$ cat config.mk
export PLATFORM = asap7
export DESIGN_NAME = my_rst_sequencer
export DESIGN_NICKNAME = d
export VERILOG_FILES = /design/src/rtl/my_rst_pkg.sv /design/src/rtl/my_sync2.sv /design/src/rtl/my_rst_sequencer.sv
export SDC_FILE = /design/constraint.sdc
export NUM_CORES = 1
export LEC_CHECK = 0
export ABC_CLOCK_PERIOD_IN_PS = 475
export BUFFER_PORTS_ARGS = -buffer_cell BUFx2_ASAP7_75t_R
export CAP_MARGIN = 10
export CORE_ASPECT_RATIO = 1.75
export CORE_UTILIZATION = 30
export CORNER = BC
export DETAILED_ROUTE_END_ITERATION = 6
export PLACE_DENSITY = 0.51
export RECOVER_POWER = 25
export SLEW_MARGIN = 20
export SYNTH_ARGS = -nofsm -noshare
export SYNTH_HDL_FRONTEND = slang
export SYNTH_HIERARCHICAL = 1
export SYNTH_MINIMUM_KEEP_SIZE = 0
export SYNTH_SLANG_ARGS = --single-unit
$ cat constraint.sdc
# times in ps, capacitances in fF
create_clock -name clk -period 475 [get_ports clk]
set_input_delay 95 -clock clk [delete_from_list [all_inputs] [get_ports clk]]
set_output_delay 95 -clock clk [all_outputs]
set_load 2 [all_outputs]
$ cat src/rtl/my_rst_pkg.sv
// Shared state encoding and default timing for the staged reset sequencer.
package my_rst_pkg;

  typedef enum logic [2:0] {
    WAIT_LOCK,
    HOLD,
    RELEASE,
    DONE,
    RUN
  } rst_state_e;

  localparam int RST_NUM_STAGES  = 3;
  localparam int RST_HOLD_CYCLES = 16;
  localparam int RST_STAGE_GAP   = 8;
  localparam int RST_CNT_W       = 8;

endpackage

$ cat src/rtl/my_sync2.sv
// Two-flop synchronizer for a single asynchronous level; clears to 0 on rst.
module my_sync2 (
  input  logic clk,
  input  logic rst,
  input  logic d_i,
  output logic q_o
);

  logic meta_q;
  logic sync_q;

  always_ff @(posedge clk or posedge rst) begin
    if (rst) begin
      meta_q <= 1'b0;
      sync_q <= 1'b0;
    end else begin
      meta_q <= d_i;
      sync_q <= meta_q;
    end
  end

  assign q_o = sync_q;

endmodule

$ cat src/rtl/my_rst_sequencer.sv
// Staged reset release: wait for lock, hold, then release stage resets in
// ascending order with a fixed gap between stages.
//
//   state     | meaning
//   WAIT_LOCK | all resets asserted, clock gated, waiting for synchronized lock
//   HOLD      | locked, clock enabled, counting the hold interval
//   RELEASE   | releasing remaining stages one per gap interval
//   DONE      | all stages released, completion flagged next edge
//   RUN       | sequence complete, idle until restart
module my_rst_sequencer
  import my_rst_pkg::*;
#(
  parameter int NUM_STAGES  = RST_NUM_STAGES,
  parameter int HOLD_CYCLES = RST_HOLD_CYCLES,
  parameter int STAGE_GAP   = RST_STAGE_GAP,
  parameter int CNT_W       = RST_CNT_W
) (
  input  logic                  clk,
  input  logic                  rst,
  input  logic                  lock_i,
  input  logic                  sw_rst_req,
  output logic [NUM_STAGES-1:0] stage_rst_n,
  output logic                  clk_en,
  output logic                  rst_done,
  output logic                  busy
);

  localparam logic [NUM_STAGES-1:0] STAGE_ONE = NUM_STAGES'(1);
  localparam logic [NUM_STAGES-1:0] STAGE_ALL = '1;
  localparam logic [CNT_W-1:0]      HOLD_CMP  = CNT_W'(HOLD_CYCLES);
  localparam logic [CNT_W-1:0]      GAP_CMP   = CNT_W'(STAGE_GAP);
  localparam logic [CNT_W-1:0]      CNT_ONE   = CNT_W'(1);

  rst_state_e            state_q;
  logic [CNT_W-1:0]      cnt_q;
  logic [NUM_STAGES-1:0] stage_q;
  logic                  clk_en_q;
  logic                  done_q;
  logic                  busy_q;

  logic                  lock_s;
  logic                  lock_lost;
  logic                  restart;
  logic [NUM_STAGES-1:0] stage_d;

  my_sync2 u_lock_sync (
    .clk (clk),
    .rst (rst),
    .d_i (lock_i),
    .q_o (lock_s)
  );

  assign lock_lost = !lock_s && (state_q != WAIT_LOCK);
  assign restart   = sw_rst_req || lock_lost;
  assign stage_d   = (stage_q << 1) | STAGE_ONE;

  always_ff @(posedge clk or posedge rst) begin
    if (rst) begin
      state_q  <= WAIT_LOCK;
      cnt_q    <= '0;
      stage_q  <= '0;
      clk_en_q <= 1'b0;
      done_q   <= 1'b0;
      busy_q   <= 1'b1;
    end else if (restart || (state_q == WAIT_LOCK)) begin
      // Lock acquisition and restart share one path: with lock present the
      // hold count starts at 1 on this edge, otherwise we park in WAIT_LOCK.
      stage_q  <= '0;
      done_q   <= 1'b0;
      busy_q   <= 1'b1;
      clk_en_q <= lock_s;
      cnt_q    <= lock_s ? CNT_ONE : '0;
      state_q  <= lock_s ? HOLD : WAIT_LOCK;
    end else begin
      case (state_q)
        HOLD: begin
          if (cnt_q == HOLD_CMP) begin
            stage_q <= STAGE_ONE;
            cnt_q   <= CNT_ONE;
            state_q <= (NUM_STAGES == 1) ? DONE : RELEASE;
          end else begin
            cnt_q <= cnt_q + CNT_ONE;
          end
        end
        RELEASE: begin
          if (cnt_q == GAP_CMP) begin
            stage_q <= stage_d;
            cnt_q   <= CNT_ONE;
            if (stage_d == STAGE_ALL) begin
              state_q <= DONE;
            end
          end else begin
            cnt_q <= cnt_q + CNT_ONE;
          end
        end
        DONE: begin
          state_q <= RUN;
          done_q  <= 1'b1;
          busy_q  <= 1'b0;
        end
        RUN: begin
          state_q <= RUN;
        end
        default: begin
          state_q <= WAIT_LOCK;
        end
      endcase
    end
  end

  assign stage_rst_n = stage_q;
  assign clk_en      = clk_en_q;
  assign rst_done    = done_q;
  assign busy        = busy_q;

endmodule

== Word-level counts from Yosys, hierarchy flattened ==
Cells that the tools add are included.

* Mux-type cells: 19
* Add/subtract/negate cells: 1
* Eq/ne operators: 10
* Reductions and logical operators: 11

{| class="wikitable"
|+ Operator list
! cell !! count
|-
| 8-bit 2-to-1 mux || 3
|-
| 3-bit 2-to-1 mux || 7
|-
| 8-bit case mux with 2 select lines || 1
|-
| 3-bit != test (second input constant) || 3
|-
| 3-bit case mux with 3 select lines || 1
|-
| 8-bit by 1-bit adder with 8-bit output (second input constant) || 1
|-
| 8-bit by 4-bit equality test with 1-bit output (second input constant) || 1
|-
| 8-bit by 5-bit equality test with 1-bit output (second input constant) || 1
|-
| 3-bit by 2-bit equality test with 1-bit output (second input constant) || 2
|-
| 1-bit 2-to-1 mux || 6
|-
| 3-bit case mux with 2 select lines || 1
|-
| 3-bit AND reduction || 2
|-
| 3-bit nonzero test || 2
|-
| 3-bit by 1-bit equality test with 1-bit output (second input constant) || 1
|-
| 3-bit equality test (second input constant) || 1
|-
| 3-bit logical NOT || 1
|-
| 2-bit equality test (second input constant) || 1
|-
| 1-bit logical OR || 2
|-
| 2-bit nonzero test || 1
|-
| 2-bit OR reduction || 1
|-
| 1-bit logical AND || 1
|-
| 1-bit logical NOT || 1
|}

* Output and inout port bits: 6
* Input bits: 4
* Logic and storage cells: 49
* Bits in registers: 19

== Logic depth before layout (Yosys ltp) ==
Gate-level depths: netlist of the first run.

* Word-level depth: 6
* Mapped depth: 6
* Depth with buffers taken out: 6

== Modules after synthesis ==
The synthesis of the first run kept the hierarchy.

{| class="wikitable"
|+ By module, submodules not included
! module !! area each (um^2) !! sequential area each (um^2) !! instances !! cells each
|-
| my_rst_sequencer || 13.647 || 6.444 || 1 || 96
|-
| my_sync2 || 1.021 || 0.758 || 1 || 6
|}

== Worst setup path before layout of the first run ==
OpenSTA, ideal clock, no wires.

* Kind: input -> register
* From: input sw_rst_req
* To: register cnt_q[4]
* Library setup time: 14.8 ps
* Data required time: 460.2 ps
* Cell stages on the path: 4
* Arrival time: 182.0 ps
* Buffers on the path: 0
* Slack: 278.2 ps
* Cells stage by stage: OR3x1 OA211x2 NOR2x2 AND3x2

* Cells in the longest elaborated chain, start to end: 3
* Elaborated cells on any way between the ends: 4
* Those cells by class: mux: 1; reduce/logical: 3

{| class="wikitable"
|+ RTL lines
! what !! line !! text
|-
| start: declaration || my_rst_sequencer.sv:21 || <nowiki>input logic sw_rst_req,</nowiki>
|-
| 1-bit logical OR (*) || my_rst_sequencer.sv:54 || <nowiki>assign restart = sw_rst_req || lock_lost;</nowiki>
|-
| 1-bit logical OR (*) || my_rst_sequencer.sv:65 || <nowiki>end else if (restart || (state_q == WAIT_LOCK)) begin</nowiki>
|-
| 3-bit nonzero test (no line) or 8-bit 2-to-1 mux (tied branches) || n/a ||
|-
| end signal: assignment || my_rst_sequencer.sv:72 || <nowiki>cnt_q <= lock_s ? CNT_ONE : '0;</nowiki>
|-
| end signal: assignment || my_rst_sequencer.sv:82 || <nowiki>cnt_q <= cnt_q + CNT_ONE;</nowiki>
|-
| end signal: assignment || my_rst_sequencer.sv:93 || <nowiki>cnt_q <= cnt_q + CNT_ONE;</nowiki>
|-
| end: declaration || my_rst_sequencer.sv:35 || <nowiki>logic [CNT_W-1:0] cnt_q;</nowiki>
|}

Every way passes the cells marked *; elsewhere a longest branch is shown, timed or not.
A chain may end at the register's enable or synchronous reset.

== Worst setup path in the final report of the first run ==
* From: register stage_q[0], in the netlist stage_rst_n[0]
* To: output stage_rst_n[0]

{| class="wikitable"
|+ RTL lines
! what !! line !! text
|-
| start: declaration || my_rst_sequencer.sv:36 || <nowiki>logic [NUM_STAGES-1:0] stage_q;</nowiki>
|-
| start signal: assignment || my_rst_sequencer.sv:87 || <nowiki>stage_q <= stage_d;</nowiki>
|-
| end: declaration || my_rst_sequencer.sv:22 || <nowiki>output logic [NUM_STAGES-1:0] stage_rst_n,</nowiki>
|}

No word-level cell between the ends.

==> impl_metrics.py, run 1 <==
metrics = {
    "die": {
        "initial_core_util": 0.314,
        "die-area_um2": 81.9,
        "rows": 33,
        "fp.dieH_um": 11.2,
        "core_area_um2": 46.7,
        "num_io_pins": 10,
        "die_w_um": 7.29,
    },
    "layout": {
        "seq_area_um2": 7.20,
        "num_antenna_cells": 0,
        "multi_input_area_um2": 6.30,
        "areaGrowthSynthToFinish_pct": 23.4,
        "utilization": 0.388,
        "nets": 135,
        "nFillCells": 258,
        "final_layout_size_suffix_gt1_frac": 0.323,
    },
    "synthesis": {
        "synth-simple-area-share": 0.250,
        "ys_ff_latch": 19,
        "synth_compound_area_frac": 0.146,
        "synthCells": 102,
        "syn_area_per_cell_um2": 0.144,
        "netlist.area_leader.share": 0.491,
        "yosysMostFrequentCell": "DFFASRHQNx1",
        "synthTopCellsByArea": "DFFASRHQNx1, OA21x2, INVx1",
        "syn-cell-area_um2": 14.7,
        "synth_top_cell_by_area": "DFFASRHQNx1",
        "synth_cell_types": 26,
        "async_flop_share": 1.00,
        "ys_warn_count": 33,
        "synth_fa_ha_area_frac": 0,
        "synth_seq_area_share": 0.491,
        "ys.flop_type": "DFFASRHQNx1",
        "synth-xor-area-share": 0.0328,
        "synth_common_cells": "DFFASRHQNx1, INVx1, OA21x2",
        "synth_comb_area_leader": "simple AND/OR/NAND/NOR gates",
    },
    "clocking": {
        "cts_buffers": 3,
        "cts_sinks": 19,
        "cts_tree": "done",
        "clockBufferDepth": 2,
        "cts_setup_buffers": 0,
        "clock_tree.root_cell": "BUFx2",
        "htree_levels": 1,
        "cts_hold_repair.buffers": 0,
        "path_clk_slew_ps": 24,
        "cts_resized": 0,
        "clk_latency_ps": 33,
    },
    "routing": {
        "wl_m2_um": 85,
        "drt-initial-drc-count": 3,
        "m4_wirelength_um": 11,
        "firstDrtPassIters": 2,
        "antenna_left": 0,
        "wl_per_cell_um": 1.29,
        "route.detailed.drc": 0,
        "num_vias": 957,
        "vias_per_cell": 4.88,
        "routed-wl-m3_um": 148,
        "drt_wl_total_um": 253,
    },
    "placed_design": {
        "place_ws_ps": 252,
        "place_congestion": 0.491,
        "portBuffers": 9,
        "dp.final_hpwl_um": 203,
    },
    "run": {
        "cap_violations": 0,
    },
    "setup_path": {
        "cp_max_fo": 3,
        "startpoint_type": "register",
        "end_kind": "output pin",
        "path_cells": "INVx1, BUFx2",
        "cp_data_required_time_ps": 380,
        "path_class": "reg -> out",
        "slowest_stage": "DFFASRHQNx1",
        "cpPeakStageDelay_ps": 49,
        "cp.arrival_ps": 114,
    },
    "sta": {
        "fin_tns_setup_ps": 0,
        "min_period_ps": 209,
        "setup_slack_ps": 266,
        "post-route-period-util": 0.439,
        "worstMarginPinSlew_ps": 105,
        "skew_ps": 2.75,
        "finalMaxSlewViolations": 0,
        "hold_violations": 0,
        "relSlewSlack": 0.671,
        "rsz0062_at_grt": "false",
        "max_clock_freq_ghz": 4.79,
        "finalSetupViolCount": 0,
    },
    "global_route": {
        "grt_pass1_vias": 975,
        "grt.overflow.total": 0,
        "grt_pass1_wl_um": 434,
        "grt_usage": 0.0423,
        "grt_max_degree": 18,
    },
    "worst_hold_path": {
        "hold_class": "reg -> reg",
    },
    "pwr": {
        "p_leak_uw": 0.00775,
        "p_per_area_mw_per_mm2": 4590,
        "ir_drop_mv": 1.85,
    },
    "run_status": {
        "status": "finished clean",
    },
}
## worst paths after layout
check	endpoint	startpoint	depth (start not counted)	slack (ps)
min in group asynchronous	u_lock_sync/meta_q$_DFF_PP0_	rst	2	57
max	stage_rst_n[0]	stage_rst_n[0]$_DFFE_PP0P_	2	266
max reg2reg	cnt_q[4]$_DFFE_PP0P_	state_q[0]$_DFFE_PP0P_	5	278
max in group asynchronous	busy$_DFFE_PP1P_	rst	2	349
min	u_lock_sync/q_o$_DFF_PP0_	u_lock_sync/meta_q$_DFF_PP0_	1	35
min reg2reg	u_lock_sync/q_o$_DFF_PP0_	u_lock_sync/meta_q$_DFF_PP0_	1	35
## placed cells by master (no fill, tap or decap), drive strengths merged
| master | n |
|---|---|
| AND3 | 7 |
| OA211 | 3 |
| AO21 | 3 |
| OR4 | 5 |
| TIEHI | 19 |
| OR2 | 2 |
| AO32 | 1 |
| OR3 | 8 |
| OAI21 | 6 |
| OA21 | 7 |
| XOR2 | 2 |
| DFFASRHQN | 19 |
| BUF | 13 |
| AND4 | 3 |
| XNOR2 | 1 |
| INV | 19 |
| NOR2 | 2 |
| NAND2 | 3 |
| AND2 | 6 |
| NOR3 | 1 |
## through the flow
stage | hold WS (ps) | std cells | area [um2] | power (uW)
after detailed placement | 35.0 | 192 | 17.8 | 55.1
after global placement | 34.7 | 192 | 17.8 | 55.1
after CTS | 35.6 | 196 | 18.1 | 84.3
after global routing | 36.5 | 196 | 18.1 | 86.2
final | 35.3 | 196 | 18.1 | 83.0
after floorplan | 34.3 | 119 | 15.4 | 53.1
## kinds of logic (layout without fill, tap and decap cells)
logic type             Yosys count  count (layout)
flip-flops                      19              19
other                            2              19
XOR/XNOR                         3               3
AO/OA/AOI/OAI                   20              20
buffers and inverters           21              32
AND/OR/NAND/NOR                 37              37
## critical path, delay by kind of cell, from the launching register on
family / cells / cell delay [ps]
flops: 1 / 49
buf+inv: 2 / 31
## where the power goes
| part | internal (uW) | total, uW | leakage (uW) | switching [uW] |
|---|---|---|---|---|
| clock network | 11.3 | 29.3 | 0.000174 | 18.0 |
| logic | 4.73 | 12.7 | 0.00556 | 7.92 |
| registers | 39.0 | 41.1 | 0.00202 | 2.07 |
## final cells by class
class / count / share of cell area
Clock buffer: 4 / 0.0161
Tap cell: 66 / 0.106
Inverter: 19 / 0.0492
Sequential cell: 19 / 0.398
Timing Repair Buffer: 9 / 0.0363
Tie cell: 19 / 0.0459
Multi-Input combinational cell: 60 / 0.348
## layer usage
| metal | GRT usage | up-vias | part of all wire |
|---|---|---|---|
| M7 | 0 | - | 0 |
| M6 | 0 | 0 | 0 |
| M5 | 0.0193 | 0 | 0.032 |
| M4 | 0.0115 | 6 | 0.043 |
| M3 | 0.0973 | 23 | 0.58 |
| M2 | 0.0750 | 553 | 0.34 |
| M1 | - | 375 | - |
## flip-flops by register name, indices dropped and copies added (netlist names)
register / flops
u_lock_sync/meta_q: 1
clk_en: 1
stage_rst_n: 3
rst_done: 1
state_q: 3
cnt_q: 8
busy: 1
u_lock_sync/q_o: 1
(Power assumes the default switching activity.)
==> run 2, diff against run 1 <==
--- a/config.mk
+++ b/config.mk
@@ -5,7 +5,8 @@
 export SDC_FILE = /design/constraint.sdc
 export NUM_CORES = 1
 export LEC_CHECK = 0
-export ABC_CLOCK_PERIOD_IN_PS = 475
+export ABC_AREA = 1
+export ABC_CLOCK_PERIOD_IN_PS = 220
 export BUFFER_PORTS_ARGS = -buffer_cell BUFx2_ASAP7_75t_R
 export CAP_MARGIN = 10
 export CORE_ASPECT_RATIO = 1.75
==> constraint.sdc (replaced) <==
# times in ps, capacitances in fF
create_clock -name clk -period 220 [get_ports clk]
set_input_delay 44 -clock clk [delete_from_list [all_inputs] [get_ports clk]]
set_output_delay 44 -clock clk [all_outputs]
set_load 2 [all_outputs]
==> run 2 against run 1 <==
Via count is 14% higher. Sequential share of layout area is 6.7 points lower. Die area is 18% higher. Count of clock-buffer cells in the layout stayed put. Critical path type is now reg -> reg. Largest cell class is now multi-input combinational cells.
==> impl_metrics.py, run 2 <==
metrics = {
    "run_status": {
        "status": "finished clean",
    },
    "setup_path": {
        "cp.arrival_ps": 208,
        "critPathBufInv": 2,
        "worst_path_most_repeated_cell": "NAND2x2",
        "cp_data_required_time_ps": 243,
        "r2r_start": "state_q[1]$_DFFE_PP0P_",
        "path_cells": "OAI21x1, NAND2x2, INVx6, AOI21x1, NAND2x2, INVx4, NOR2x2",
        "path_class": "reg -> reg",
        "reg2reg_depth": 7,
        "startpoint_type": "register",
        "cpPeakStageDelay_ps": 63,
        "r2r_setup_slack_ps": 35,
        "r2r-end": "cnt_q[3]$_DFFE_PP0P_",
        "end_kind": "register",
        "slowest_stage": "DFFASRHQNx1",
        "crit_family": "flip-flops",
        "cp_max_fo": 6,
    },
    "clocking": {
        "cts_setup_buffers": 0,
        "cts_resized": 0,
        "clock_tree.root_cell": "BUFx2",
        "cts_buffers": 3,
        "cts_sinks": 19,
        "clockBufferDepth": 2,
        "cts_tree": "done",
        "htree_levels": 1,
        "path_clk_slew_ps": 24,
        "clk_latency_ps": 35,
        "cts_hold_repair.buffers": 0,
    },
    "synthesis": {
        "synthCells": 137,
        "synth_top_cell_by_area": "DFFASRHQNx1",
        "ys_ff_latch": 19,
        "synth_seq_area_share": 0.398,
        "ys_warn_count": 33,
        "netlist.area_leader.share": 0.398,
        "syn-cell-area_um2": 18.1,
        "async_flop_share": 1.00,
        "yosysMostFrequentCell": "INVx1",
        "synthTopCellsByArea": "DFFASRHQNx1, NAND2x1, NOR2x1",
        "synth_cell_types": 23,
        "ys.flop_type": "DFFASRHQNx1",
        "synth_common_cells": "INVx1, DFFASRHQNx1, NAND2x1, NOR2x1, OAI21x1",
        "syn_area_per_cell_um2": 0.132,
    },
    "routing": {
        "num_vias": 1093,
        "wl_m2_um": 101,
        "drt_wl_total_um": 309,
        "routed-wl-m3_um": 185,
        "route.detailed.drc": 0,
        "wl_per_cell_um": 1.29,
        "vias_per_cell": 4.55,
        "dr.max_layer_used": "M5",
        "antenna_left": 0,
        "m4_wirelength_um": 12,
        "drt-initial-drc-count": 18,
        "firstDrtPassIters": 2,
    },
    "sta": {
        "min_period_ps": 185,
        "hold_ws_ps": 5.70,
        "max_clock_freq_ghz": 5.41,
        "fin_tns_setup_ps": 0,
        "post-route-period-util": 0.841,
        "relSlewSlack": 0.807,
        "worstMarginPinSlew_ps": 61.8,
        "hold_violations": 0,
        "skew_ps": 3.40,
        "rsz0062_at_grt": "false",
        "finalMaxSlewViolations": 0,
        "finalSetupViolCount": 0,
    },
    "layout": {
        "nFillCells": 305,
        "final_common_cell": "INVx1",
        "final_cell_mix": "INVx1, NAND2x1, NOR2x1, DFFASRHQNx1, TIEHIx1",
        "seq_area_um2": 7.20,
        "areaGrowthSynthToFinish_pct": 20.2,
        "final_layout_size_suffix_gt1_frac": 0.229,
        "nets": 171,
        "regMostFlops": "cnt_q",
        "fin_cells": 240,
        "multi_input_area_um2": 8.88,
        "num_antenna_cells": 0,
        "largest_reg_flops": 8,
    },
    "pwr": {
        "p_int_uw": 129,
        "clockPowerShare": 0.312,
        "totalPowerFinal_uw": 213,
        "ir_drop_mv": 3.50,
        "p_leak_uw": 0.00967,
        "p_per_area_mw_per_mm2": 9800,
        "p_sw_frac": 0.394,
        "combPwrFrac": 0.226,
        "seq_power_share": 0.462,
        "p_sw_uw": 83.9,
    },
    "placed_design": {
        "portBuffers": 9,
        "place_inst": 236,
        "dp.final_hpwl_um": 260,
        "place_congestion": 0.516,
    },
    "global_route": {
        "grt_max_degree": 18,
        "grt_pass1_vias": 1157,
        "grt_usage": 0.0437,
        "grt_pass1_wl_um": 528,
        "grt.overflow.total": 0,
    },
    "worst_hold_path": {
        "hold_class": "in -> async",
    },
    "die": {
        "die_w_um": 7.87,
        "num_io_pins": 10,
        "initial_core_util": 0.310,
        "fp.dieH_um": 12.3,
        "rows": 37,
        "core_area_um2": 58.3,
        "die-area_um2": 96.5,
    },
    "run": {
        "cap_violations": 0,
    },
}
## run 2: logic make-up after synthesis
| group | Yosys count | share of synthesized area |
|---|---|---|
| compound gates | 24 | 0.152 |
| other cells | 2 | 0.00484 |
| flops | 19 | 0.398 |
| buf+inv | 33 | 0.106 |
| simple gates | 59 | 0.340 |
## run 2: power by group through the flow
stage / registers, uW / clock network [uW] / logic (uW)
floorplan: 98.3 / 0 / 46.4
global placement: 101 / 0 / 48.5
detailed placement: 101 / 0 / 48.7
CTS: 98.4 / 68.2 / 48.9
global route: 99.0 / 71.2 / 50.9
finish: 98.4 / 66.6 / 48.1
## run 2: routing by layer
| metal | track usage | up-vias |
|---|---|---|
| M6 | 0 | 0 |
| M2 | 0.0811 | 605 |
| M4 | 0.00933 | 10 |
| M5 | 0.0156 | 0 |
| M7 | 0 | - |
| M3 | 0.103 | 28 |
| M1 | - | 450 |
## run 2: how the worst max path moves through the flow
stage,startpoint,cells after the start,endpoint,slack [ps]
finish,state_q[1]$_DFFE_PP0P_,7,cnt_q[3]$_DFFE_PP0P_,35
global route,state_q[1]$_DFFE_PP0P_,7,cnt_q[3]$_DFFE_PP0P_,26
CTS,state_q[1]$_DFFE_PP0P_,7,cnt_q[3]$_DFFE_PP0P_,34
detailed placement,cnt_q[0]$_DFFE_PP0P_,7,cnt_q[3]$_DFFE_PP0P_,37
global placement,cnt_q[0]$_DFFE_PP0P_,7,cnt_q[3]$_DFFE_PP0P_,38
floorplan,state_q[1]$_DFFE_PP0P_,6,cnt_q[2]$_DFFE_PP0P_,48
## run 2: layout make-up
cell class	count	share of cell area
Multi-Input combinational cell	83	0.408
Sequential cell	19	0.331
Tap cell	74	0.0993
Inverter	31	0.0758
Tie cell	19	0.0382
Timing Repair Buffer	10	0.0335
Clock buffer	4	0.0134
## run 2: through the flow
stage          utilization  worst slack (ps)  instance area, um2
2_1_floorplan            -              47.8                18.8
3_3_place_gp         0.369              38.4                21.5
3_5_place_dp         0.369              37.0                21.5
4_1_cts              0.374              33.7                21.8
5_1_grt              0.373              25.6                21.7
6_report             0.373              35.0                21.7
## run 2: worst register-to-register path: stages (launching register included)
cell,delay (ps)
DFFASRHQNx1,63
OAI21x1,24
NAND2x2,21
INVx6,15
AOI21x1,18
NAND2x2,18
INVx4,9
NOR2x2,8
==> run 3, diff against run 2 <==
--- a/config.mk
+++ b/config.mk
@@ -6,14 +6,14 @@
 export NUM_CORES = 1
 export LEC_CHECK = 0
 export ABC_AREA = 1
-export ABC_CLOCK_PERIOD_IN_PS = 220
+export ABC_CLOCK_PERIOD_IN_PS = 170
 export BUFFER_PORTS_ARGS = -buffer_cell BUFx2_ASAP7_75t_R
 export CAP_MARGIN = 10
 export CORE_ASPECT_RATIO = 1.75
 export CORE_UTILIZATION = 30
 export CORNER = BC
 export DETAILED_ROUTE_END_ITERATION = 6
-export PLACE_DENSITY = 0.51
+export PLACE_DENSITY = 0.52
 export RECOVER_POWER = 25
 export SLEW_MARGIN = 20
 export SYNTH_ARGS = -nofsm -noshare
==> constraint.sdc (replaced) <==
# times in ps, capacitances in fF
create_clock -name clk -period 170 [get_ports clk]
set_input_delay 34 -clock clk [delete_from_list [all_inputs] [get_ports clk]]
set_output_delay 34 -clock clk [all_outputs]
set_load 2 [all_outputs]
==> run 3 against run 2 <==
Utilization grew 4.0 points. Non-clock buffer count grew 26. Final cell count grew 11%. Wire length shrank 2.3%. Combinational power grew 69%.
==> impl_metrics.py, run 3 (synthesis gave the netlist of run 2 again) <==
metrics = {
    "routing": {
        "routed-wl-m3_um": 182,
        "drt_wl_total_um": 302,
        "vias_per_cell": 4.39,
        "num_vias": 1169,
        "route.detailed.drc": 0,
        "wl_m2_um": 101,
        "m4_wirelength_um": 8,
        "drt-initial-drc-count": 26,
        "firstDrtPassIters": 2,
        "antenna_left": 0,
        "wl_per_cell_um": 1.14,
    },
    "layout": {
        "final_cell_mix": "BUFx3, INVx1, NAND2x1, DFFASRHQNx1, TIEHIx1",
        "multi_input_area_um2": 8.94,
        "regMostFlops": "cnt_q",
        "fin_area_um2": 24.1,
        "final_layout_size_suffix_gt1_frac": 0.339,
        "nets": 197,
        "final_common_cell": "BUFx3",
        "largest_reg_flops": 8,
        "seq_area_um2": 7.20,
        "areaGrowthSynthToFinish_pct": 33.2,
        "num_antenna_cells": 0,
        "utilization": 0.413,
        "nFillCells": 321,
        "fin_cells": 266,
    },
    "setup_path": {
        "critPathBufInv": 1,
        "startpoint": "state_q[2]$_DFFE_PP0P_",
        "startpoint_type": "register",
        "cp_max_fo": 5,
        "path_cells": "OAI21x1, NAND2x2, BUFx3, NAND2x1, NAND2x1, AND3x1",
        "cp_data_required_time_ps": 192,
        "cp.arrival_ps": 192,
        "r2r-end": "cnt_q[5]$_DFFE_PP0P_",
        "crit_path_end": "cnt_q[5]$_DFFE_PP0P_",
        "slowest_stage": "DFFASRHQNx1",
        "reg2reg_depth": 6,
        "worst_path_most_repeated_cell": "NAND2x1",
        "end_kind": "register",
        "path_depth": 6,
        "path_class": "reg -> reg",
        "r2r_start": "state_q[2]$_DFFE_PP0P_",
        "crit_family": "simple AND/OR/NAND/NOR gates",
        "r2r_setup_slack_ps": 0.5,
        "cpPeakStageDelay_ps": 60,
    },
    "die": {
        "num_io_pins": 10,
        "fp.dieH_um": 12.3,
        "core_area_um2": 58.3,
        "die_w_um": 7.87,
        "rows": 37,
        "die-area_um2": 96.5,
        "initial_core_util": 0.310,
    },
    "placed_design": {
        "place_inst": 254,
        "place_congestion": 0.503,
        "dp.final_hpwl_um": 260,
        "portBuffers": 9,
        "placed_cell_area_um2": 23.1,
    },
    "run_status": {
        "status": "finished clean",
    },
    "global_route": {
        "grt_pass1_vias": 1195,
        "grt.overflow.total": 0,
        "grt_usage": 0.0428,
        "grt_pass1_wl_um": 510,
        "grt_max_degree": 15,
    },
    "sta": {
        "skew_ps": 3.31,
        "fin_tns_setup_ps": 0,
        "post-route-period-util": 0.997,
        "min_period_ps": 170,
        "rsz0062_at_grt": "true",
        "max_clock_freq_ghz": 5.90,
        "finalMaxSlewViolations": 0,
        "hold_violations": 0,
        "worstMarginPinSlew_ps": 90.2,
        "finalSetupViolCount": 0,
        "relSlewSlack": 0.718,
    },
    "clocking": {
        "clk_latency_ps": 34,
        "clock_tree.root_cell": "BUFx2",
        "htree_levels": 1,
        "cts_tree": "done",
        "cts_sinks": 19,
        "cts_buffers": 3,
        "clockBufferDepth": 2,
        "path_clk_slew_ps": 23,
    },
    "run": {
        "cap_violations": 0,
    },
    "pwr": {
        "p_per_area_mw_per_mm2": 12000,
        "p_leak_uw": 0.0128,
        "ir_drop_mv": 3.62,
        "totalPowerFinal_uw": 289,
    },
    "worst_hold_path": {
        "hold_class": "in -> async",
    },
}
run 3: cell count changes in the layout (fill, tap and decap cells not counted), sizes merged:
cell  delta
BUF     +26
run 3: worst register-to-register path: stages, from the launching register on:
cell	delay (ps)
DFFASRHQNx1	60
OAI21x1	18
NAND2x2	22
BUFx3	20
NAND2x1	11
NAND2x1	10
AND3x1	18
run 3: timing repair:
action                     4_1_cts  5_1_grt
hold endpoints to repair         3        0
setup endpoints to repair        5        7
pin swaps                        2        8
gates resized for setup          0        2
setup buffers                    3        3
hold buffers                     2        0
run 3: worst min path at each step:
| stage | startpoint | endpoint | slack (ps) | cells after the start |
|---|---|---|---|---|
| after global placement | rst | u_lock_sync/q_o$_DFF_PP0_ | 34 | 2 |
| after CTS | rst | u_lock_sync/q_o$_DFF_PP0_ | 7 | 3 |
| after detailed placement | rst | u_lock_sync/meta_q$_DFF_PP0_ | 34 | 2 |
| after global routing | rst | u_lock_sync/meta_q$_DFF_PP0_ | 5 | 3 |
| after floorplan | rst | u_lock_sync/meta_q$_DFF_PP0_ | 20 | 1 |
| final | rst | u_lock_sync/q_o$_DFF_PP0_ | 8 | 3 |
run 3: layer usage:
layer | track usage | vias to the layer above | share of wire
M4 | 0.00977 | 14 | 0.026
M3 | 0.103 | 24 | 0.60
M7 | 0 | - | 0
M5 | 0.0173 | 0 | 0.030
M6 | 0 | 0 | 0
M2 | 0.0745 | 629 | 0.33
M1 | - | 502 | -
run 3: per-stage QoR:
step | hold slack, ps | worst slack, ps
after global routing | 5.18 | -4.93
after global placement | 34.2 | 3.41
final | 7.59 | 0.452
after floorplan | 19.7 | 0.207
after CTS | 6.83 | -0.212
after detailed placement | 34.3 | 1.44
run 3: cell type report:
| type | count | area share |
|---|---|---|
| inverters | 31 | 0.0684 |
| repair buffers | 36 | 0.125 |
| tie cells | 19 | 0.0345 |
| well taps | 74 | 0.0896 |
| flip-flops and latches | 19 | 0.299 |
| multi-input cells | 83 | 0.371 |
| clock buffers | 4 | 0.0121 |
run 3: report_power, final:
group / switching (uW) / internal (uW)
clock network: 51.7 / 31.5
registers: 8.48 / 116
logic: 48.9 / 32.3
total: 109 / 180
